This run uses the IHP SG13G2 PDK with a modified .lib file. The gates' delay, capacitance and power values were changed, so the results differ from those of the original IHP SG13G2. The other PDK files (.lef, .gds, wire RC) are unchanged.

File: config.mk
export PLATFORM = ihp-sg13g2
export DESIGN_NAME = gb_cpu_fetch
export DESIGN_NICKNAME = d
export VERILOG_FILES = /design/src/rtl/gb_cpu_common_pkg.sv /design/src/rtl/gb_cpu_instr_len.sv /design/src/rtl/gb_cpu_fetch.sv
export SDC_FILE = /design/constraint.sdc
export NUM_CORES = 1
export LEC_CHECK = 0
export BUFFER_PORTS_ARGS = -buffer_cell sg13g2_buf_4
export CORE_MARGIN = 24
export CORE_UTILIZATION = 40
export CTS_BUF_LIST = sg13g2_buf_8
export DETAILED_ROUTE_END_ITERATION = 12
export GPL_ROUTABILITY_DRIVEN = 0
export LIB_FILES = /design/modified/sg13g2_stdcell_typ_1p20V_25C.lib
export PLACE_DENSITY_LB_ADDON = 0.08
export SKIP_CTS_REPAIR_TIMING = 1
export SKIP_LAST_GASP = 1
export SLEW_MARGIN = 30
export SYNTH_ARGS = -nofsm -noshare
export SYNTH_HDL_FRONTEND = slang
export SYNTH_SLANG_ARGS = --single-unit
export TNS_END_PERCENT = 100
File: constraint.sdc
create_clock -name clk -period 2.3 [get_ports clk]
set_clock_uncertainty 0.05 [all_clocks]
set_input_delay 0.46 -clock clk [delete_from_list [all_inputs] [get_ports clk]]
set_output_delay 0.46 -clock clk [all_outputs]
set_load 0.05 [all_outputs]
File: src/rtl/gb_cpu_common_pkg.sv
// Shared types and constants for the gb_cpu fetch/decode front end:
// fetch FSM states, instruction length type and the hard-lock opcode list.
package gb_cpu_common_pkg;

  typedef enum logic [2:0] {
    F0   = 3'd0,
    F1   = 3'd1,
    F2   = 3'd2,
    HOLD = 3'd3,
    LOCK = 3'd4
  } fetch_state_e;

  typedef logic [1:0] instr_len_t;

  localparam logic [7:0] OP_PREFIX_CB = 8'hCB;

  localparam int unsigned NUM_HARD_LOCK = 11;
  localparam logic [8*NUM_HARD_LOCK-1:0] HARD_LOCK_OPS = {
    8'hD3, 8'hDB, 8'hDD, 8'hE3, 8'hE4, 8'hEB,
    8'hEC, 8'hED, 8'hF4, 8'hFC, 8'hFD
  };

  function automatic logic is_hard_lock(input logic [7:0] op);
    logic hit;
    hit = 1'b0;
    for (int i = 0; i < NUM_HARD_LOCK; i++) begin
      if (HARD_LOCK_OPS[i*8 +: 8] == op) begin
        hit = 1'b1;
      end else begin
        hit = hit;
      end
    end
    return hit;
  endfunction

endpackage

File: src/rtl/gb_cpu_instr_len.sv
// Combinational instruction sizer: byte0 -> length (1..3) and, when
// GB_CPU_FETCH_LOCK_EN is defined, the hard-lock opcode flag.
module gb_cpu_instr_len
  import gb_cpu_common_pkg::*;
(
  input  logic [7:0] byte0,
  output instr_len_t len
`ifdef GB_CPU_FETCH_LOCK_EN
  ,
  output logic       hard_lock
`endif
);

  // Opcode-class decode; masks pick out the register-field wildcards.
  always_comb begin
    if (((byte0 & 8'hCF) == 8'h01) || (byte0 == 8'h08) ||
        ((byte0 & 8'hE7) == 8'hC2) || (byte0 == 8'hC3) ||
        ((byte0 & 8'hE7) == 8'hC4) || (byte0 == 8'hCD) ||
        (byte0 == 8'hEA) || (byte0 == 8'hFA)) begin
      len = 2'd3;
    end else if (((byte0 & 8'hC7) == 8'h06) || (byte0 == 8'h10) ||
                 (byte0 == 8'h18) || ((byte0 & 8'hE7) == 8'h20) ||
                 ((byte0 & 8'hC7) == 8'hC6) || (byte0 == 8'hE0) ||
                 (byte0 == 8'hF0) || (byte0 == 8'hE8) ||
                 (byte0 == 8'hF8) || (byte0 == OP_PREFIX_CB)) begin
      len = 2'd2;
    end else begin
      len = 2'd1;
    end
  end

`ifdef GB_CPU_FETCH_LOCK_EN
  assign hard_lock = is_hard_lock(byte0);
`endif

endmodule

File: src/rtl/gb_cpu_fetch.sv
// Instruction fetch/assembly stage feeding gb_cpu_decoder. Optional hard-lock
// behaviour on illegal opcodes is built when GB_CPU_FETCH_LOCK_EN is defined.
module gb_cpu_fetch
  import gb_cpu_common_pkg::*;
#(
  parameter logic [15:0] RESET_PC = 16'h0000
) (
  input  logic        clk,
  input  logic        rst_n,
  output logic        mem_rd_req,
  output logic [15:0] mem_addr,
  input  logic        mem_rd_ack,
  input  logic [7:0]  mem_rd_data,
  input  logic        redirect_vld,
  input  logic [15:0] redirect_pc,
  output logic        instr_vld,
  input  logic        instr_rdy,
  output logic [23:0] instr,
  output logic [1:0]  instr_len,
  output logic [15:0] instr_pc,
  output logic        locked
);

  fetch_state_e state_r, state_n;
  logic [15:0]  pc_r, pc_n, addr_r, addr_n, ipc_r, ipc_n;
  logic         flush_r, flush_n, req_r, req_n, vld_r, vld_n;
  logic [23:0]  instr_r, instr_n;
  instr_len_t   len_r, len_n, len_s;
  logic         ack_s;
  logic [15:0]  pc_inc_s;

  assign ack_s    = mem_rd_ack & req_r;
  assign pc_inc_s = pc_r + 16'd1;

`ifdef GB_CPU_FETCH_LOCK_EN
  logic hard_lock_s, pend_r, pend_n, lock_r;

  gb_cpu_instr_len u_len (
    .byte0     (mem_rd_data),
    .len       (len_s),
    .hard_lock (hard_lock_s)
  );
`else
  gb_cpu_instr_len u_len (
    .byte0 (mem_rd_data),
    .len   (len_s)
  );
`endif

  // Next-state, fetch request and instruction assembly.
  always_comb begin
    state_n = state_r;
    pc_n    = pc_r;
    addr_n  = addr_r;
    flush_n = flush_r;
    req_n   = req_r;
    vld_n   = vld_r;
    instr_n = instr_r;
    len_n   = len_r;
    ipc_n   = ipc_r;
`ifdef GB_CPU_FETCH_LOCK_EN
    pend_n  = pend_r;
    if (state_r == LOCK) begin
      req_n = 1'b0;
      vld_n = 1'b0;
    end else
`endif
    if (redirect_vld) begin
      state_n = F0;
      pc_n    = redirect_pc;
      vld_n   = 1'b0;
      // An in-flight read must finish at its old address; its data is dropped.
      if (req_r && !mem_rd_ack) begin
        flush_n = 1'b1;
      end else begin
        flush_n = 1'b0;
        req_n   = 1'b1;
        addr_n  = redirect_pc;
      end
    end else if (flush_r) begin
      if (ack_s) begin
        flush_n = 1'b0;
        addr_n  = pc_r;
      end else begin
        flush_n = 1'b1;
      end
    end else begin
      case (state_r)
        F0: begin
          if (ack_s) begin
            instr_n = {mem_rd_data, 16'h0000};
            len_n   = len_s;
            ipc_n   = addr_r;
            pc_n    = pc_inc_s;
`ifdef GB_CPU_FETCH_LOCK_EN
            pend_n  = hard_lock_s;
`endif
            if (len_s == 2'd1) begin
              state_n = HOLD;
              req_n   = 1'b0;
              vld_n   = 1'b1;
            end else begin
              state_n = F1;
              addr_n  = pc_inc_s;
            end
          end else begin
            req_n  = 1'b1;
            addr_n = pc_r;
          end
        end
        F1: begin
          if (ack_s) begin
            instr_n[15:8] = mem_rd_data;
            pc_n          = pc_inc_s;
            if (len_r == 2'd2) begin
              state_n = HOLD;
              req_n   = 1'b0;
              vld_n   = 1'b1;
            end else begin
              state_n = F2;
              addr_n  = pc_inc_s;
            end
          end else begin
            req_n = 1'b1;
          end
        end
        F2: begin
          if (ack_s) begin
            instr_n[7:0] = mem_rd_data;
            pc_n         = pc_inc_s;
            state_n      = HOLD;
            req_n        = 1'b0;
            vld_n        = 1'b1;
          end else begin
            req_n = 1'b1;
          end
        end
        HOLD: begin
          if (instr_rdy) begin
            vld_n = 1'b0;
`ifdef GB_CPU_FETCH_LOCK_EN
            if (pend_r) begin
              state_n = LOCK;
              req_n   = 1'b0;
            end else begin
              state_n = F0;
              req_n   = 1'b1;
              addr_n  = pc_r;
            end
`else
            state_n = F0;
            req_n   = 1'b1;
            addr_n  = pc_r;
`endif
          end else begin
            vld_n = 1'b1;
          end
        end
        default: begin
          state_n = F0;
          req_n   = 1'b0;
          vld_n   = 1'b0;
        end
      endcase
    end
  end

  // State and output registers.
  always_ff @(posedge clk or negedge rst_n) begin
    if (!rst_n) begin
      state_r <= F0;
      pc_r    <= RESET_PC;
      addr_r  <= RESET_PC;
      flush_r <= 1'b0;
      req_r   <= 1'b0;
      vld_r   <= 1'b0;
      instr_r <= 24'h000000;
      len_r   <= 2'd1;
      ipc_r   <= 16'h0000;
    end else begin
      state_r <= state_n;
      pc_r    <= pc_n;
      addr_r  <= addr_n;
      flush_r <= flush_n;
      req_r   <= req_n;
      vld_r   <= vld_n;
      instr_r <= instr_n;
      len_r   <= len_n;
      ipc_r   <= ipc_n;
    end
  end

`ifdef GB_CPU_FETCH_LOCK_EN
  // Hard-lock bookkeeping.
  always_ff @(posedge clk or negedge rst_n) begin
    if (!rst_n) begin
      pend_r <= 1'b0;
      lock_r <= 1'b0;
    end else begin
      pend_r <= pend_n;
      lock_r <= (state_n == LOCK);
    end
  end

  assign locked = lock_r;
`else
  assign locked = 1'b0;
`endif

  assign mem_rd_req = req_r;
  assign mem_addr   = addr_r;
  assign instr_vld  = vld_r;
  assign instr      = instr_r;
  assign instr_len  = len_r;
  assign instr_pc   = ipc_r;

endmodule
File: ihp-sg13g2_excerpts/config.mk
# Excerpt of ihp-sg13g2/config.mk
# The design's config.mk overrides what is set with ?=.
export DONT_USE_CELLS += \
sg13g2_lgcp_1 \
sg13g2_sighold \
sg13g2_slgcp_1 \
sg13g2_dfrbp_2
export IO_PLACER_V ?= Metal2
export IO_PLACER_H ?= Metal3
export CORE_MARGIN ?= 17.5
export PLACE_DENSITY ?= 0.65
export MIN_ROUTING_LAYER    ?= Metal2
export MAX_ROUTING_LAYER    ?= Metal5
File: ihp-sg13g2_excerpts/tech.lef
# Excerpt of ihp-sg13g2/lef/sg13g2_tech.lef
LAYER Metal1
  TYPE ROUTING ;
  DIRECTION HORIZONTAL ;
  PITCH 0.42 ;
  WIDTH 0.16 ;
END Metal1
LAYER Metal2
  TYPE ROUTING ;
  DIRECTION VERTICAL ;
  PITCH 0.48 ;
  WIDTH 0.20 ;
END Metal2
LAYER Metal3
  TYPE ROUTING ;
  DIRECTION HORIZONTAL ;
  PITCH 0.42 ;
  WIDTH 0.20 ;
END Metal3
LAYER Metal4
  TYPE ROUTING ;
  DIRECTION VERTICAL ;
  PITCH 0.48 ;
  WIDTH 0.20 ;
END Metal4
LAYER Metal5
  TYPE ROUTING ;
  DIRECTION HORIZONTAL ;
  PITCH 0.42 ;
  WIDTH 0.20 ;
END Metal5
# Excerpt of ihp-sg13g2/lef/sg13g2_stdcell.lef
SITE CoreSite
  CLASS CORE ;
  SIZE 0.48 BY 3.78 ;
END CoreSite
File: ihp-sg13g2_excerpts/setRC.tcl
# Excerpt of ihp-sg13g2/setRC.tcl
# Resistance in kohm and capacitance in pF, per um of wire. Final timing uses extracted values instead.
set_layer_rc -layer Metal2 -resistance 2.53519E-03 -capacitance 1.69121E-04
set_layer_rc -layer Metal3 -resistance 1.54329E-03 -capacitance 1.82832E-04
set_layer_rc -layer Metal4 -resistance 6.31424E-04 -capacitance 1.66454E-04
set_layer_rc -layer Metal5 -resistance 6.84051E-04 -capacitance 8.57431E-05
set_wire_rc -signal -resistance 2.07259E-03 -capacitance 1.73072E-04
set_wire_rc -clock -resistance 2.48603E-03 -capacitance 1.44812E-04
File: ihp-sg13g2_excerpts/modified/cells.lib
/* modified .lib: these are not the original PDK's values */
/* An excerpt, not the whole library; the values are the modified ones that the flow read. It holds,
   for a selection of cell families, the type with the most total area after synthesis (run 1). It
   also covers part of the worst setup path after layout (run 1). Delay tables are given for some
   arcs of that path, cut to the rows and columns near its slews and loads. Of an arc's conditions,
   only those that set its delay on the path are kept. The other tables are samples, cut to their
   first index points. Everything else is left out. */
/* /design/modified/sg13g2_stdcell_typ_1p20V_25C.lib (modified) */
library (sg13g2_stdcell_typ_1p20V_25C) {
  delay_model : table_lookup;
  capacitive_load_unit (1,pf);
  leakage_power_unit : "1pW";
  time_unit : "1ns";
  voltage_unit : "1V";
  nom_voltage : 1.2;
  power_lut_template (POWER_7x7ds1) {
    variable_1 : input_transition_time;
    variable_2 : total_output_net_capacitance;
  }
  lu_table_template (TIMING_DELAY_7x7ds1) {
    variable_1 : input_net_transition;
    variable_2 : total_output_net_capacitance;
  }
  power_lut_template (passive_POWER_7x1ds1) {
    variable_1 : input_transition_time;
  }
  cell (sg13g2_a21oi_1) {
    area : 9.072;
    cell_leakage_power : 217.506;
    pin (Y) {
      direction : "output";
      function : "!((A1*A2)+B1)";
      max_capacitance : 0.3;
      timing () {
        related_pin : "A1";
        timing_sense : negative_unate;
        timing_type : combinational;
        cell_rise (TIMING_DELAY_7x7ds1) {
          index_1 ("0.0186, 0.0966, 0.174");
          index_2 ("0.001, 0.0234");
          values ( \
            "0.0670816, 0.255545", \
            "0.103886, 0.301962", \
            "0.124033, 0.340986" \
          );
        }
      }
    }
    pin (A1) {
      direction : "input";
      capacitance : 0.00220016;
    }
    pin (A2) {
      direction : "input";
      capacitance : 0.00222613;
    }
    pin (B1) {
      direction : "input";
      capacitance : 0.00210115;
    }
  }
  cell (sg13g2_and2_1) {
    area : 9.072;
    cell_leakage_power : 258.707;
    pin (X) {
      direction : "output";
      function : "(A*B)";
      max_capacitance : 0.3;
      timing () {
        related_pin : "A";
        timing_sense : positive_unate;
        timing_type : combinational;
        cell_rise (TIMING_DELAY_7x7ds1) {
          index_1 ("0.0186, 0.0966");
          index_2 ("0.001, 0.0234");
          values ( \
            "0.106076, 0.216131", \
            "0.15758, 0.269192" \
          );
        }
      }
    }
    pin (A) {
      direction : "input";
      capacitance : 0.00190692;
    }
    pin (B) {
      direction : "input";
      capacitance : 0.00190209;
    }
  }
  cell (sg13g2_buf_1) {
    area : 7.2576;
    cell_leakage_power : 191.952;
    pin (X) {
      direction : "output";
      function : "A";
      max_capacitance : 0.3;
      timing () {
        related_pin : "A";
        timing_sense : positive_unate;
        timing_type : combinational;
        cell_rise (TIMING_DELAY_7x7ds1) {
          index_1 ("0.0186, 0.0966");
          index_2 ("0.001, 0.0234, 0.039");
          values ( \
            "0.0795214, 0.184504, 0.254226", \
            "0.132759, 0.238765, 0.3086" \
          );
        }
      }
    }
    pin (A) {
      direction : "input";
      capacitance : 0.00203705;
    }
  }
  cell (sg13g2_dfrbpq_1) {
    area : 48.9888;
    cell_leakage_power : 551.357;
    pin (Q) {
      direction : "output";
      function : "IQ";
      max_capacitance : 0.3;
      timing () {
        related_pin : "CLK";
        timing_sense : non_unate;
        timing_type : rising_edge;
        cell_rise (TIMING_DELAY_7x7ds1) {
          index_1 ("0.0186, 0.0966");
          index_2 ("0.0234, 0.039");
          values ( \
            "0.250358, 0.299305", \
            "0.293463, 0.342541" \
          );
        }
      }
    }
    pin (CLK) {
      direction : "input";
      capacitance : 0.00207726;
      internal_power () {
        rise_power (passive_POWER_7x1ds1) {
          index_1 ("0.0186, 0.0966");
          values ( \
            "0.00927931, 0.00895482" \
          );
        }
      }
    }
    pin (D) {
      direction : "input";
      capacitance : 0.00106471;
    }
    pin (RESET_B) {
      direction : "input";
      capacitance : 0.00381499;
    }
    ff (IQ,IQN) {
      clear : "RESET_B'";
      clocked_on : "CLK";
      next_state : "D";
    }
  }
  cell (sg13g2_inv_1) {
    area : 5.4432;
    cell_leakage_power : 88.8345;
    pin (Y) {
      direction : "output";
      function : "!(A)";
      max_capacitance : 0.3;
      timing () {
        related_pin : "A";
        timing_sense : negative_unate;
        timing_type : combinational;
        cell_rise (TIMING_DELAY_7x7ds1) {
          index_1 ("0.0186, 0.0966");
          index_2 ("0.001, 0.0234");
          values ( \
            "0.0287906, 0.118856", \
            "0.0557668, 0.178331" \
          );
        }
      }
    }
    pin (A) {
      direction : "input";
      capacitance : 0.00229396;
    }
  }
  cell (sg13g2_mux2_1) {
    area : 18.144;
    cell_leakage_power : 300.534;
    pin (X) {
      direction : "output";
      function : "(!S*A0)+(S*A1)";
      max_capacitance : 0.3;
      timing () {
        related_pin : "A0";
        timing_sense : positive_unate;
        timing_type : combinational;
        cell_rise (TIMING_DELAY_7x7ds1) {
          index_1 ("0.0186, 0.0966");
          index_2 ("0.001, 0.0234");
          values ( \
            "0.104979, 0.198819", \
            "0.152169, 0.246451" \
          );
        }
      }
      internal_power () {
        related_pin : "S";
        rise_power (POWER_7x7ds1) {
          index_1 ("0.0186, 0.0966, 0.174");
          index_2 ("0.001, 0.0234, 0.039");
          values ( \
            "0.00553683, 0.005769, 0.00578577", \
            "0.00548111, 0.00570151, 0.00573713", \
            "0.00546208, 0.00563929, 0.00567686" \
          );
        }
      }
    }
    pin (A0) {
      direction : "input";
      capacitance : 0.00250249;
    }
    pin (A1) {
      direction : "input";
      capacitance : 0.00259615;
    }
    pin (S) {
      direction : "input";
      capacitance : 0.00454528;
    }
  }
  cell (sg13g2_nand2_1) {
    area : 7.2576;
    cell_leakage_power : 157.616;
    pin (Y) {
      direction : "output";
      function : "!(A*B)";
      max_capacitance : 0.3;
      timing () {
        related_pin : "B";
        timing_sense : negative_unate;
        timing_type : combinational;
        cell_fall (TIMING_DELAY_7x7ds1) {
          index_1 ("0.174, 0.3294, 0.6408");
          index_2 ("0.001, 0.0234, 0.039");
          values ( \
            "0.0835875, 0.221886, 0.298322", \
            "0.104336, 0.279772, 0.365774", \
            "0.131899, 0.369843, 0.475782" \
          );
        }
      }
    }
    pin (A) {
      direction : "input";
      capacitance : 0.00216445;
    }
    pin (B) {
      direction : "input";
      capacitance : 0.00223359;
    }
  }
  cell (sg13g2_nand4_1) {
    area : 10.8864;
    pin (Y) {
      direction : "output";
      function : "!(A*B*C*D)";
      max_capacitance : 0.3;
      timing () {
        related_pin : "B";
        timing_sense : negative_unate;
        timing_type : combinational;
        cell_fall (TIMING_DELAY_7x7ds1) {
          index_1 ("0.0966, 0.174");
          index_2 ("0.0234, 0.039");
          values ( \
            "0.317784, 0.4567", \
            "0.352102, 0.492039" \
          );
        }
      }
    }
    pin (A) {
      direction : "input";
      capacitance : 0.00215327;
    }
    pin (B) {
      direction : "input";
      capacitance : 0.00225775;
    }
    pin (C) {
      direction : "input";
      capacitance : 0.0022718;
    }
    pin (D) {
      direction : "input";
      capacitance : 0.00224951;
    }
  }
  cell (sg13g2_nor2_1) {
    area : 7.2576;
    cell_leakage_power : 90.3866;
    pin (Y) {
      direction : "output";
      function : "!(A+B)";
      max_capacitance : 0.3;
    }
    pin (A) {
      direction : "input";
      capacitance : 0.0031319;
    }
    pin (B) {
      direction : "input";
      capacitance : 0.00300663;
    }
  }
  cell (sg13g2_nor4_1) {
    area : 10.8864;
    pin (Y) {
      direction : "output";
      function : "!(A+B+C+D)";
      max_capacitance : 0.3;
      timing () {
        related_pin : "A";
        timing_sense : negative_unate;
        timing_type : combinational;
        cell_rise (TIMING_DELAY_7x7ds1) {
          index_1 ("0.3294, 0.6408");
          index_2 ("0.001, 0.0234");
          values ( \
            "0.188261, 0.480644", \
            "0.217216, 0.540013" \
          );
        }
      }
    }
    pin (A) {
      direction : "input";
      capacitance : 0.00307635;
    }
    pin (B) {
      direction : "input";
      capacitance : 0.00309309;
    }
    pin (C) {
      direction : "input";
      capacitance : 0.0030615;
    }
    pin (D) {
      direction : "input";
      capacitance : 0.00291757;
    }
  }
  cell (sg13g2_o21ai_1) {
    area : 9.072;
    cell_leakage_power : 182.362;
    pin (Y) {
      direction : "output";
      function : "!((A1+A2)*B1)";
      max_capacitance : 0.3;
      timing () {
        related_pin : "A2";
        timing_sense : negative_unate;
        timing_type : combinational;
        cell_rise (TIMING_DELAY_7x7ds1) {
          index_1 ("0.0186, 0.0966");
          index_2 ("0.001, 0.0234");
          values ( \
            "0.0660867, 0.244491", \
            "0.0993241, 0.284751" \
          );
        }
      }
      internal_power () {
        related_pin : "B1";
        rise_power (POWER_7x7ds1) {
          index_1 ("0.0186, 0.0966");
          index_2 ("0.001, 0.0234, 0.039");
          values ( \
            "0.00163983, 0.00213711, 0.00212973", \
            "0.00149133, 0.00190857, 0.0019463" \
          );
        }
      }
    }
    pin (A1) {
      direction : "input";
      capacitance : 0.00256238;
    }
    pin (A2) {
      direction : "input";
      capacitance : 0.00253886;
    }
    pin (B1) {
      direction : "input";
      capacitance : 0.00243932;
    }
  }
  cell (sg13g2_or2_1) {
    area : 9.072;
    cell_leakage_power : 136.725;
    pin (X) {
      direction : "output";
      function : "(A+B)";
      max_capacitance : 0.3;
      timing () {
        related_pin : "A";
        timing_sense : positive_unate;
        timing_type : combinational;
        cell_rise (TIMING_DELAY_7x7ds1) {
          index_1 ("0.0186, 0.0966, 0.174");
          index_2 ("0.001, 0.0234");
          values ( \
            "0.0512937, 0.11133", \
            "0.0851127, 0.145625", \
            "0.106922, 0.168226" \
          );
        }
      }
    }
    pin (A) {
      direction : "input";
      capacitance : 0.00234531;
    }
    pin (B) {
      direction : "input";
      capacitance : 0.00218226;
    }
  }
  cell (sg13g2_tielo) {
    area : 7.2576;
    cell_leakage_power : 97.1846;
    pin (L_LO) {
      direction : "output";
      function : "0";
    }
  }
  cell (sg13g2_xnor2_1) {
    area : 14.5152;
    cell_leakage_power : 237.616;
    pin (Y) {
      direction : "output";
      function : "!(A^B)";
      max_capacitance : 0.3;
    }
    pin (A) {
      direction : "input";
      capacitance : 0.00590288;
    }
    pin (B) {
      direction : "input";
      capacitance : 0.00534273;
    }
  }
  cell (sg13g2_xor2_1) {
    area : 14.5152;
    pin (X) {
      direction : "output";
      function : "(A^B)";
      max_capacitance : 0.3;
      timing () {
        related_pin : "B";
        timing_sense : positive_unate;
        timing_type : combinational;
        when : "!A";
        cell_fall (TIMING_DELAY_7x7ds1) {
          index_1 ("0.0966, 0.174, 0.3294");
          index_2 ("0.001, 0.0234, 0.039");
          values ( \
            "0.174998, 0.272273, 0.327641", \
            "0.208155, 0.307878, 0.363909", \
            "0.255165, 0.359755, 0.415891" \
          );
        }
      }
    }
    pin (A) {
      direction : "input";
      capacitance : 0.00603253;
    }
    pin (B) {
      direction : "input";
      capacitance : 0.00539239;
    }
  }
}
(results with the modified .lib)
Yosys cells after proc, flatten, opt, wreduce, memory -nomap -nowiden
Cells that the tools add are included.
{"block": "word_totals", "register_bits": 80, "output_inout_bits": 61, "wordCells": 139}
{"block": "op_classes", "addsub": 1, "eq_ne": 40, "mux": 51, "n_bitwise": 3, "reduce_logical": 33}
{"cell": "two-way mux 16 bit", "n": 14}
{"cell": "equality test 8 bit, second input constant", "n": 9}
{"cell": "one-hot mux 16 bit (3 select lines)", "n": 1}
{"cell": "one-hot mux 8 bit (2 select lines)", "n": 2}
{"cell": "two-way mux 1 bit", "n": 21}
{"cell": "AND reduction 5 bit", "n": 4}
{"cell": "two-way mux 3 bit", "n": 6}
{"cell": "!= test 3 bit, second input constant", "n": 6}
{"cell": "adder 16 x 1 -> 16 bit, second input constant", "n": 1}
{"cell": "equality test 8 x 5 -> 1 bit, second input constant", "n": 2}
{"cell": "logical OR 1 bit", "n": 16}
{"cell": "!= test 4 bit, second input constant", "n": 4}
{"cell": "equality test 6 bit, second input constant", "n": 2}
{"cell": "one-hot mux 3 bit (4 select lines)", "n": 1}
{"cell": "!= test 2 bit, second input constant", "n": 5}
{"cell": "equality test 8 x 4 -> 1 bit, second input constant", "n": 1}
{"cell": "two-way mux 8 bit", "n": 1}
{"cell": "one-hot mux 1 bit (4 select lines)", "n": 2}
{"cell": "nonzero test 2 bit", "n": 4}
{"cell": "AND reduction 7 bit", "n": 1}
{"cell": "equality test 3 x 2 -> 1 bit, second input constant", "n": 2}
{"cell": "equality test 6 x 1 -> 1 bit, second input constant", "n": 1}
{"cell": "equality test 6 x 4 -> 1 bit, second input constant", "n": 1}
{"cell": "two-way mux 2 bit", "n": 3}
{"cell": "other kinds (17)", "n": 18}

Depth between registers and ports, before layout
Gate-level depths: netlist (run 1).
{"block": "logic_depth", "ltp_word": 18, "ltp_mapped": 10, "mapped_depth_nobuf": 6}

Cells and area by module
Synthesis (run 1) repeated with hierarchy kept, for this count alone.
{"block": "hier_totals", "cells_unflattened": 398, "area_unflattened_um2": 7280.7}
{"module": "gb_cpu_fetch", "n_inst": 1, "cells_per_inst": 372, "area_each_um2": 7019.5, "seq_area_each_um2": 3870.1}
{"module": "gb_cpu_instr_len", "n_inst": 1, "cells_per_inst": 26, "area_each_um2": 261.2, "seq_area_each_um2": 0.0}

Least setup slack after synthesis (run 1)
OpenSTA, ideal clock, no wires.
{"block": "synth_path", "path_kind": "input-to-reg", "startpoint": "input port mem_rd_data[6]", "endpoint": "register addr_r[10] (netlist: mem_addr[10])", "arrival_time_ps": 1863, "path_slack_ps": 242, "stages": 9, "path_buffers": 3, "cell_sequence": "buf_1 -> xor2_1 -> nor2_1 -> and2_1 -> or4_1 -> o21ai_1 -> buf_8 -> buf_16 -> mux2_1"}
{"block": "synth_via", "elab_chain_cells": 15}
{"element": "start: declaration", "line_no": "gb_cpu_fetch.sv:13", "source": "input logic [7:0] mem_rd_data,"}
{"element": "equality test 8 x 5 -> 1 bit / equality test 5 x 3 -> 1 bit (equally long branches)", "line_no": "gb_cpu_instr_len.sv:21", "source": "end else if (((byte0 & 8'hC7) == 8'h06) || (byte0 == 8'h10) ||"}
{"element": "logical OR 1 bit (2 in series)", "line_no": "gb_cpu_instr_len.sv:21"}
{"element": "logical OR 1 bit (2 in series)", "line_no": "gb_cpu_instr_len.sv:22", "source": "(byte0 == 8'h18) || ((byte0 & 8'hE7) == 8'h20) ||"}
{"element": "logical OR 1 bit (2 in series)", "line_no": "gb_cpu_instr_len.sv:23", "source": "((byte0 & 8'hC7) == 8'hC6) || (byte0 == 8'hE0) ||"}
{"element": "logical OR 1 bit (2 in series)", "line_no": "gb_cpu_instr_len.sv:24", "source": "(byte0 == 8'hF0) || (byte0 == 8'hE8) ||"}
{"element": "logical OR 1 bit", "line_no": "gb_cpu_instr_len.sv:25", "source": "(byte0 == 8'hF8) || (byte0 == OP_PREFIX_CB)) begin"}
{"element": "two-way mux 2 bit", "line_no": "gb_cpu_instr_len.sv:21"}
{"element": "two-way mux 2 bit (*)", "line_no": "gb_cpu_instr_len.sv:16", "source": "if (((byte0 & 8'hCF) == 8'h01) || (byte0 == 8'h08) ||"}
{"element": "equality test 2 x 1 -> 1 bit (*)", "line_no": "gb_cpu_fetch.sv:98", "source": "if (len_s == 2'd1) begin"}
{"element": "!= test 5 bit (no line) (*)"}
{"element": "AND reduction 7 bit (no line) (*)"}
{"element": "end signal: assignment", "line_no": "gb_cpu_fetch.sv:183", "source": "addr_r <= addr_n;"}
{"element": "end: declaration", "line_no": "gb_cpu_fetch.sv:25", "source": "logic [15:0] pc_r, pc_n, addr_r, addr_n, ipc_r, ipc_n;"}
Every way passes the cells marked *; elsewhere a longest branch is shown, timed or not.
A chain may end at the register's enable or synchronous reset.

Final worst setup path (run 1)
{"block": "layout_path", "startpoint": "register pc_r[1]", "endpoint": "register addr_r[15] (netlist: mem_addr[15])"}
{"block": "layout_via", "elab_chain_cells": 6}
{"element": "start: declaration", "line_no": "gb_cpu_fetch.sv:25"}
{"element": "start signal: assignment", "line_no": "gb_cpu_fetch.sv:182", "source": "pc_r <= pc_n;"}
{"element": "adder 16 x 1 -> 16 bit (*)", "line_no": "gb_cpu_fetch.sv:33", "source": "assign pc_inc_s = pc_r + 16'd1;"}
{"element": "two-way mux 16 bit, on equally long branches", "line_no": "gb_cpu_fetch.sv:115, gb_cpu_fetch.sv:98"}
{"element": "two-way mux 16 bit, on equally long branches", "line_no": "gb_cpu_fetch.sv:112, gb_cpu_fetch.sv:90"}
{"element": "one-hot mux 16 bit (3 select lines) (*)", "line_no": "gb_cpu_fetch.sv:88", "source": "case (state_r)"}
{"element": "two-way mux 16 bit (*)", "line_no": "gb_cpu_fetch.sv:80", "source": "end else if (flush_r) begin"}
{"element": "two-way mux 16 bit (*)", "line_no": "gb_cpu_fetch.sv:68", "source": "if (redirect_vld) begin"}
Every way passes the cells marked *; elsewhere a longest branch is shown, timed or not. The select of a mux whose other input is x is not followed.

Use of the excerpt's cells after synthesis (run 1)
{"lib_cell": "dfrbpq_1", "n": 79, "area_um2": 3870.1}
{"lib_cell": "mux2_1", "n": 49, "area_um2": 889.1}
{"lib_cell": "o21ai_1", "n": 45, "area_um2": 408.2}
{"lib_cell": "nand2_1", "n": 46, "area_um2": 333.8}
{"lib_cell": "buf_1", "n": 26, "area_um2": 188.7}
{"lib_cell": "a21oi_1", "n": 19, "area_um2": 172.4}
{"lib_cell": "xnor2_1", "n": 11, "area_um2": 159.7}
{"lib_cell": "nor2_1", "n": 18, "area_um2": 130.6}
{"lib_cell": "inv_1", "n": 23, "area_um2": 125.2}
{"lib_cell": "xor2_1", "n": 6, "area_um2": 87.1}
{"lib_cell": "and2_1", "n": 8, "area_um2": 72.6}
{"lib_cell": "nand4_1", "n": 6, "area_um2": 65.3}
{"lib_cell": "nor4_1", "n": 6, "area_um2": 65.3}
{"lib_cell": "or2_1", "n": 3, "area_um2": 27.2}
{"lib_cell": "tielo", "n": 1, "area_um2": 7.3}
{"lib_cell": "types not in the excerpt (17)", "n": 90, "area_um2": 1061.3}
{"lib_cell": "total", "n": 436, "area_um2": 7663.9}

Cell delays on the worst setup path of the routed design (run 1)
With extracted wires. A load is pins plus wire; the timer also models wire resistance, so a delay can differ from the table's value at that load.
{"block": "layout_launch", "path_kind": "reg-to-reg", "launch_clock_arrival_ns": 0.3645}
{"lib_cell": "dfrbpq_1", "arc": "CLK -> Q", "edge_in_out": "rise -> rise", "wire_delay_in_ns": 0.0000, "input_slew_ns": 0.0458, "fanout": 6, "load_pF": 0.0295, "arc_delay_ns": 0.2841, "t_out_ns": 0.6486}
{"lib_cell": "nand4_1", "arc": "B -> Y", "edge_in_out": "rise -> fall", "wire_delay_in_ns": 0.0008, "input_slew_ns": 0.1415, "fanout": 6, "load_pF": 0.0318, "arc_delay_ns": 0.4127, "t_out_ns": 1.0620}
{"lib_cell": "nor4_1", "arc": "A -> Y", "edge_in_out": "fall -> rise", "wire_delay_in_ns": 0.0004, "input_slew_ns": 0.4178, "fanout": 4, "load_pF": 0.0146, "arc_delay_ns": 0.3790, "t_out_ns": 1.4414}
{"lib_cell": "nand2_1", "arc": "B -> Y", "edge_in_out": "rise -> fall", "wire_delay_in_ns": 0.0002, "input_slew_ns": 0.3218, "fanout": 3, "load_pF": 0.0135, "arc_delay_ns": 0.2000, "t_out_ns": 1.6416}
{"lib_cell": "xor2_1", "arc": "B -> X", "edge_in_out": "fall -> fall", "wire_delay_in_ns": 0.0001, "input_slew_ns": 0.1422, "fanout": 1, "load_pF": 0.0032, "arc_delay_ns": 0.2042, "t_out_ns": 1.8460}
{"lib_cell": "o21ai_1", "arc": "A2 -> Y", "edge_in_out": "fall -> rise", "wire_delay_in_ns": 0.0000, "input_slew_ns": 0.0946, "fanout": 1, "load_pF": 0.0039, "arc_delay_ns": 0.1227, "t_out_ns": 1.9687}
{"lib_cell": "mux2_1", "arc": "A0 -> X", "edge_in_out": "rise -> rise", "wire_delay_in_ns": 0.0000, "input_slew_ns": 0.0949, "fanout": 1, "load_pF": 0.0028, "arc_delay_ns": 0.1588, "t_out_ns": 2.1276}
{"block": "layout_path_end", "arrival_time_ns": 2.1276, "t_required_ns": 2.4819, "path_slack_ns": 0.3544}

(results with the modified .lib)
==> metrics.yaml, run 1 <==
status: "finished, violations left"
violations: "max-fanout violations"
place_inst: 541
seq_area_frac_synth: 0.505
critical_path_class: "flip-flop to flip-flop"
route.antenna.remaining_nets: 0
syn_avg_cell_area_um2: 17.6
wire_per_inst_um: 28.5
initial_utilization: 0.419
tightest_slew_ns: 0.506
dieArea_um2: 34800
tap_cells: 0
switching_share: 0.320
p_switching_uw: 1330
clkTransAtPathRegs_ns: 0.05
rsz0062_at_grt: "false"
fin_cells: 559
cts.sinks: 79
cap_violations: 0
required_ns: 2.48
synthXorXnorAreaFrac: 0.0322
p_int_uw: 2830
metal3WireLength_um: 7920
dr.pass1.iters: 4
fin_util: 0.512
metal4_length_um: 115
synth-simple-area-share: 0.164
ys.warnings.count: 1
io_buffers: 88
path_max_fanout: 6
clock_path_buffers: 2
post_route_cells_drive_above_1_share: 0.204
synth_comb_area_leader: "simple AND/OR/NAND/NOR gates"
clock_latency_ns: 0.37
fin_area_um2: 9370
drv_fanout: 1
area_growth_syn_to_layout_pct: 22.3
slew_viol_final: 0
post_dp_cell_area_um2: 8960
synth_nets: 465
layout.area.seq_um2: 3870
setup_viol: 0
synth_area_leader_cell: "dfrbpq_1"
multi_input_area_um2: 3230
htree_levels: 4
cts_tree: "done"
powerDensity_nw_per_um2: 445
max_freq_mhz: 514
antennaDiodeCount: 0
power.share.combinational: 0.313
cts_buffers: 17
worstHoldPathCells: 2
worst_setup_path_start_kind: "flip-flop"
ir_drop_uv: 10100
die_y_um: 186
finalHoldViolCount: 0
gr-usage-all-layers: 0.0634
total_power_uw: 4170
antenna_found_initial: 0
synth_compound_area_frac: 0.109
ys_ff_latch: 79
hold_path.class: "flip-flop to flip-flop"
core_area_um2: 18300
drc_errors: 0
fin_crit_ns: 1.95
grt_max_degree: 17
min_period_over_period: 0.846
grt_first_pass_wirelength_um: 24600
synth_area_um2: 7660
synth_ff_type: "dfrbpq_1"
num_rows: 35
syn-instance-count: 436
reg2regPathDepth: 6
die_w_um: 186
synth_cell_types: 32
muxShareOfSynthArea: 0.116
grt_remaining_overflow: 0
grt_pass1_vias: 3618
synth_top_area_share: 0.505
avgViaCountPerCell: 6.01
routed_wl_um: 15900
leakage_uw: 1.01
setup_tns_ns: 0
critical_path_arrival_ns: 2.13
cp-end-kind: "flip-flop"
fill_cells: 1052
nets: 589
seq_power_share: 0.513
pin_count: 90
wl_metal2_um: 7900
cts-root-buf: "buf_8"
power.share.clock: 0.174
first_iter_violations: 137
dr_total_vias: 3360
dp.final_hpwl_um: 12800
worst_slew_margin_rel: 0.798
synth_area_leaders: "dfrbpq_1 (50%), mux2_1 (12%), o21ai_1 (5.3%)"
## state kept, by name, indices dropped and copies added, names as in the netlist
signal / cells
mem_rd_req: 1
instr_vld: 1
mem_addr: 16
state_r: 2
pc_r: 16
instr_pc: 16
instr_len: 2
flush_r: 1
instr: 24
## power by group through the flow
stage	registers, uW	logic [uW]	clock network, uW
after floorplan	2640	345	0
final	2140	1310	725
after global routing	2180	1400	799
after global placement	2160	1320	0
after detailed placement	2160	1330	0
after CTS	2140	1330	748
## synthesized netlist by cell type, types with 3 or more instances
| library cell | instances |
|---|---|
| a21o_1 | 12 |
| a21oi_1 | 19 |
| a221oi_1 | 5 |
| a22oi_1 | 3 |
| and2_1 | 8 |
| buf_1 | 26 |
| buf_2 | 7 |
| buf_8 | 5 |
| dfrbpq_1 | 79 |
| inv_1 | 23 |
| mux2_1 | 49 |
| nand2_1 | 46 |
| nand2b_1 | 5 |
| nand3_1 | 24 |
| nand3b_1 | 5 |
| nand4_1 | 6 |
| nor2_1 | 18 |
| nor2b_1 | 4 |
| nor3_1 | 11 |
| nor4_1 | 6 |
| o21ai_1 | 45 |
| or2_1 | 3 |
| xnor2_1 | 11 |
| xor2_1 | 6 |
## path summary, 6_finish.rpt
check	startpoint	endpoint	slack [ns]
worst max-delay path	pc_r[1]	mem_addr[15]	0.35
worst min register to register	instr[8]	instr[8]	0.27
min in group asynchronous	rst_n	mem_addr[9]	0.32
worst max register to register	pc_r[1]	mem_addr[15]	0.35
worst min-delay path	instr[8]	instr[8]	0.27
max in group asynchronous	rst_n	instr[2]	1.08
## final cells by class
cell class / instances / area share
tie cells: 1 / 0.000774
multi-input cells: 293 / 0.345
repair buffers: 145 / 0.185
flip-flops and latches: 79 / 0.413
inverters: 23 / 0.0134
clock inverters: 1 / 0.000581
clock buffers: 17 / 0.0428
## logic make-up after synthesis
kind of cell | count (synthesis)
simple gates | 143
xor+xnor | 17
buf+inv | 63
other cells | 1
flops | 79
mux | 49
compound gates | 84
## stage by stage
stage	worst slack, ns	hold WS, ns
after floorplan	0.242	0.281
after global placement	0.153	0.256
after detailed placement	0.0846	0.258
after CTS	0.364	0.255
after global routing	0.118	0.255
final	0.354	0.269
## worst max-delay path, stage by stage, from the launching register on
cell and delay [ns]:
dfrbpq_1 0.28, nand4_1 0.41, nor4_1 0.38, nand2_1 0.20, xor2_1 0.20, o21ai_1 0.12
mux2_1 0.16
## cell usage in the layout, fill, tap and decap left out
cell	synthesis	layout
buf_8	5	19
buf_1	26	51
dfrbpq_1	79	79
inv_1	23	24
nand2b_1	5	5
tielo	1	1
nor2_1	18	18
nand2_2	1	1
or4_1	1	1
a21oi_1	19	19
nand4_1	6	6
or2_1	3	3
xor2_1	6	6
nor2b_1	4	4
or3_1	1	1
a221oi_1	5	5
nand3_1	24	24
nand2_1	46	46
a21o_1	12	12
nor4_1	6	6
and4_1	2	2
o21ai_1	45	45
and2_1	8	8
mux2_1	49	49
buf_4	1	88
nand3b_1	5	5
buf_2	7	4
nor3_2	2	2
nor3_1	11	11
xnor2_1	11	11
a22oi_1	3	3
## metal layers
metal	track usage	part of all wire	up-vias
Metal1	-	-	1801
Metal5	0	0	-
Metal2	0.143	0.50	1528
Metal4	0	0.0072	0
Metal3	0.114	0.50	31
Note: power is estimated with default switching activity, not from simulation.
==> run 2, diff against run 1 <==
Clock period 2.3 ns to 1.63 ns, I/O delays scaled along.
(results with the modified .lib)
==> run 2 against run 1 <==
Net effect: the flow finishes with violations (max-fanout violations, negative setup slack); largest power group unchanged; hold slack got worse by 0.12 ns; global-route usage rose by 0.29 points; combinational power rose by 52%; clock power rose by 50%; sequential share of layout area fell by 3.9 points.
==> metrics.yaml, run 2 (synthesis gave the netlist of run 1 again) <==
status: "finished, violations left"
violations: "max-fanout violations, negative setup slack"
antenna_found_initial: 0
largest_reg_flops: 24
fill_cells: 1019
reg2reg_from: "state_r[0]"
clock_latency_ns: 0.37
cp_slowest_stage_delay_ns: 0.25
worst_r2r_endpoint: "mem_addr[10]"
hold_slack_ns: 0.144
cp_common_cell: "o21ai_1"
setup_tns_ns: -2.40
first_iter_violations: 176
critical_path_arrival_ns: 1.97
clkTransAtPathRegs_ns: 0.05
min_from: "mem_rd_data[5]"
hold_path.class: "input pin to flip-flop"
critical_path_class: "flip-flop to flip-flop"
path_max_fanout: 7
final_common_cell: "buf_4"
fin_ws_ns: -0.153
htree_levels: 4
finalHoldViolCount: 0
routed_wl_um: 17000
cts-root-buf: "buf_8"
clock_path_buffers: 2
drc_errors: 0
cts_tree: "done"
leakage_uw: 0.927
grt_max_degree: 17
crit_start: "state_r[0]"
powerDensity_nw_per_um2: 586
path_cells: "and2_2 -> a221oi_1 -> o21ai_1 -> a21o_1 -> o21ai_1 -> buf_8 -> buf_16 -> mux2_1"
num_rows: 35
cts.sinks: 79
grt_remaining_overflow: 0
dp_slack_ns: -0.381
cts_buffers: 17
ir_drop_uv: 5160
worst_setup_path_start_kind: "flip-flop"
antennaDiodeCount: 0
area_growth_syn_to_layout_pct: 35.4
nets: 656
reg2regPathDepth: 8
wire_per_inst_um: 26.6
worst_slew_margin_rel: 0.883
dr.pass1.iters: 4
fin_crit_ns: 1.78
tap_cells: 0
total_power_uw: 6080
grt_first_pass_wirelength_um: 25600
setup_viol: 21
dr_total_vias: 3649
die_y_um: 186
die_w_um: 186
cp-end-kind: "flip-flop"
required_ns: 1.82
final_cell_mix: "buf_4 (90), buf_1 (89), dfrbpq_1 (75)"
dieArea_um2: 34800
pin_count: 90
cap_violations: 0
avgViaCountPerCell: 5.70
tightest_slew_ns: 0.293
fin_util: 0.567
initial_utilization: 0.419
drv_fanout: 1
slew_viol_final: 0
min_to: "instr[5]"
min_period_over_period: 1.09
grt_pass1_vias: 3813
route.antenna.remaining_nets: 0
worst-r2r-setup-slack_ns: -0.15
post_route_cells_drive_above_1_share: 0.252
rsz0062_at_grt: "true"
worstHoldPathCells: 3
core_area_um2: 18300
dp.final_hpwl_um: 13600
cp_slowest_cell: "dfrbpq_2"
io_buffers: 88
max_freq_mhz: 561
gr-usage-all-layers: 0.0663
run 2: cell count changes in the layout (fill, tap and decap cells not counted), moves of 4 or more:
cell	delta
buf_1	+38
buf_8	+18
dfrbpq_2	+4
dfrbpq_1	-4
nand2_2	+5
buf_2	+8
inv_1	+14
nand2_1	-5
run 2: critical path, delay by kind of cell (launching register included):
| kind | cells | cell delay, ns |
|---|---|---|
| multiplexers | 1 | 0.21 |
| AND/OR/NAND/NOR | 1 | 0.18 |
| AO/OA/AOI/OAI | 4 | 0.61 |
| flip-flops | 1 | 0.25 |
| buffers and inverters | 2 | 0.36 |
run 2: metal layers:
layer,part of all wire,up-vias,GRT usage,routed length (um)
Metal1,-,1960,-,-
Metal2,0.50,1625,0.151,8450
Metal3,0.49,58,0.117,8290
Metal4,0.015,6,0.000260,249
Metal5,0.00071,-,0,12
run 2: report_power, final:
part	internal [uW]	switching, uW
Combinational	733	1260
Sequential	2780	220
Clock	604	486
run 2: metrics by stage:
| stage | instance area (um^2) | cells |
|---|---|---|
| CTS | 10100 | 633 |
| global placement | 9620 | 601 |
| detailed placement | 9620 | 601 |
| global route | 10400 | 640 |
| finish | 10400 | 640 |
| floorplan | 7830 | 436 |
run 2: worst max path at each step:
stage	slack, ns	end	cells after the start
finish	-0.15	mem_addr[10]	8
global route	-0.24	mem_addr[8]	6
CTS	-0.22	mem_addr[8]	8
detailed placement	-0.38	mem_addr[8]	9
global placement	-0.31	mem_addr[14]	10
floorplan	-0.22	mem_addr[8]	9
run 2: cell type report:
class | instances | area, um^2 | area share
Clock buffer | 17 | 401 | 0.0386
Multi-Input combinational cell | 293 | 3300 | 0.318
Inverter | 23 | 125 | 0.0121
Sequential cell | 79 | 3880 | 0.374
Clock inverter | 15 | 81.6 | 0.00787
Tie cell | 1 | 7.26 | 0.000700
Timing Repair Buffer | 212 | 2580 | 0.249
==> run 3, diff against run 2 <==
Settings changed: CORE_UTILIZATION 40 to 38.
(results with the modified .lib)
==> run 3 against run 2 <==
Net effect: the flow still finishes with violations (max-fanout violations, negative setup slack); clock-buffer cell count stayed put; combinational power about the same; sequential power hardly changed; utilization shrank 2.6 points; critical path depth unchanged; register-to-register slack improved by 0.07 ns.
==> metrics.yaml, run 3 (synthesis gave the netlist of run 1 again) <==
status: "finished, violations left"
violations: "max-fanout violations, negative setup slack"
setup_viol: 18
post_route_cells_drive_above_1_share: 0.264
antenna_found_initial: 0
dr_total_vias: 3664
cts-root-buf: "buf_8"
powerDensity_nw_per_um2: 585
hold_path.class: "input pin to flip-flop"
path_cells: "nand4_1 -> buf_2 -> buf_1 -> nor4_2 -> nor3_1 -> o21ai_1 -> nand3_1 -> mux2_1"
ir_drop_uv: 5800
dieArea_um2: 36100
worst_slew_margin_rel: 0.885
leakage_uw: 1.03
required_ns: 1.83
clock_path_buffers: 2
critical_path_arrival_ns: 1.91
slew_viol_final: 0
finalHoldViolCount: 0
routed_wl_um: 17200
fin_cells: 645
cts_tree: "done"
fin_area_um2: 10400
die_y_um: 190
worst-r2r-setup-slack_ns: -0.09
cap_violations: 0
path_max_fanout: 5
tightest_slew_ns: 0.289
rsz0062_at_grt: "true"
cp_slowest_stage_delay_ns: 0.24
dr.pass1.iters: 4
num_rows: 36
fin_crit_ns: 1.72
largest_reg_flops: 24
place_inst: 604
path_buf_inv: 2
dp.final_hpwl_um: 13800
area_growth_syn_to_layout_pct: 36.1
wire_per_inst_um: 26.7
htree_levels: 4
tap_cells: 0
initial_utilization: 0.398
avgViaCountPerCell: 5.68
grt_first_pass_wirelength_um: 26700
cp_top_family: "simple AND/OR/NAND/NOR gates"
clock_latency_ns: 0.38
critical_path_class: "flip-flop to flip-flop"
nets: 661
cts.sinks: 79
core_area_um2: 19300
drc_errors: 0
max_freq_mhz: 583
io_buffers: 88
pin_count: 90
drv_fanout: 1
final_common_cell: "buf_1"
grt_remaining_overflow: 0
clkTransAtPathRegs_ns: 0.06
grt_max_degree: 17
cts_buffers: 17
fin_ws_ns: -0.0859
antennaDiodeCount: 0
post_dp_cell_area_um2: 9560
setup_tns_ns: -1.29
first_iter_violations: 137
worst_setup_path_start_kind: "flip-flop"
cp_slowest_cell: "buf_2"
final_cell_mix: "buf_1 (95), buf_4 (90), dfrbpq_1 (73)"
min_period_over_period: 1.05
route.antenna.remaining_nets: 0
gr-usage-all-layers: 0.0654
cp-end-kind: "flip-flop"
die_w_um: 190
grt_pass1_vias: 4032
[run 3: cell types whose count changed in the layout (fill, tap and decap cells not counted)]
cell      before  now
nor2_1        17   15
buf_1         89   95
nor3_2         4    6
a21oi_2        2    5
nand2_1       41   40
buf_8         37   33
nand2_2        6    7
nor3_1         9    7
dfrbpq_2       4    6
dfrbpq_1      75   73
buf_2         12   14
nor2_2         1    3
buf_16         1    2
a21oi_1       17   14
[run 3: area by class of cell]
cell class                      instances  area (um^2)
Inverter                               23          125
Fill cell                            1088         8840
Timing Repair Buffer                  217         2590
Tie cell                                1         7.26
Sequential cell                        79         3880
Clock buffer                           17          401
Multi-Input combinational cell        293         3350
Clock inverter                         15         81.6
[run 3: worst paths after layout]
check	from	to	depth (start not counted)
max in group asynchronous	rst_n	instr[23]	4
min in group asynchronous	rst_n	pc_r[7]	1
setup reg to reg	pc_r[3]	mem_addr[12]	8
hold reg to reg	instr[11]	instr[11]	2
hold / removal	mem_rd_data[5]	instr[5]	3
setup / recovery	pc_r[3]	mem_addr[12]	8
[run 3: stage by stage]
step	hold WS (ns)	util	setup slack, ns	power (uW)
finish	0.152	0.541	-0.0859	6100
global route	0.122	0.541	-0.213	6430
CTS	0.124	0.521	-0.253	6090
detailed placement	0.262	0.496	-0.479	4990
global placement	0.256	0.496	-0.354	4980
floorplan	0.281	-	-0.222	4220
[run 3: routing by layer]
metal   vias up  routed length (um)  track usage
Metal1     1960                   -            -
Metal2     1661                8430        0.144
Metal3       43                8600        0.120
Metal4        0                 178            0
Metal5        -                   0            0
[run 3: tightest hold or removal path, cell delays in order]
cell and delay [ns]:
buf_4 0.11, nand3_1 0.05, o21ai_1 0.06
[run 3: where the power goes]
group / total [uW] / internal [uW] / switching, uW
Combinational: 2000 / 733 / 1270
Sequential: 3010 / 2780 / 231
Clock: 1090 / 604 / 484
Total: 6100 / 4120 / 1980
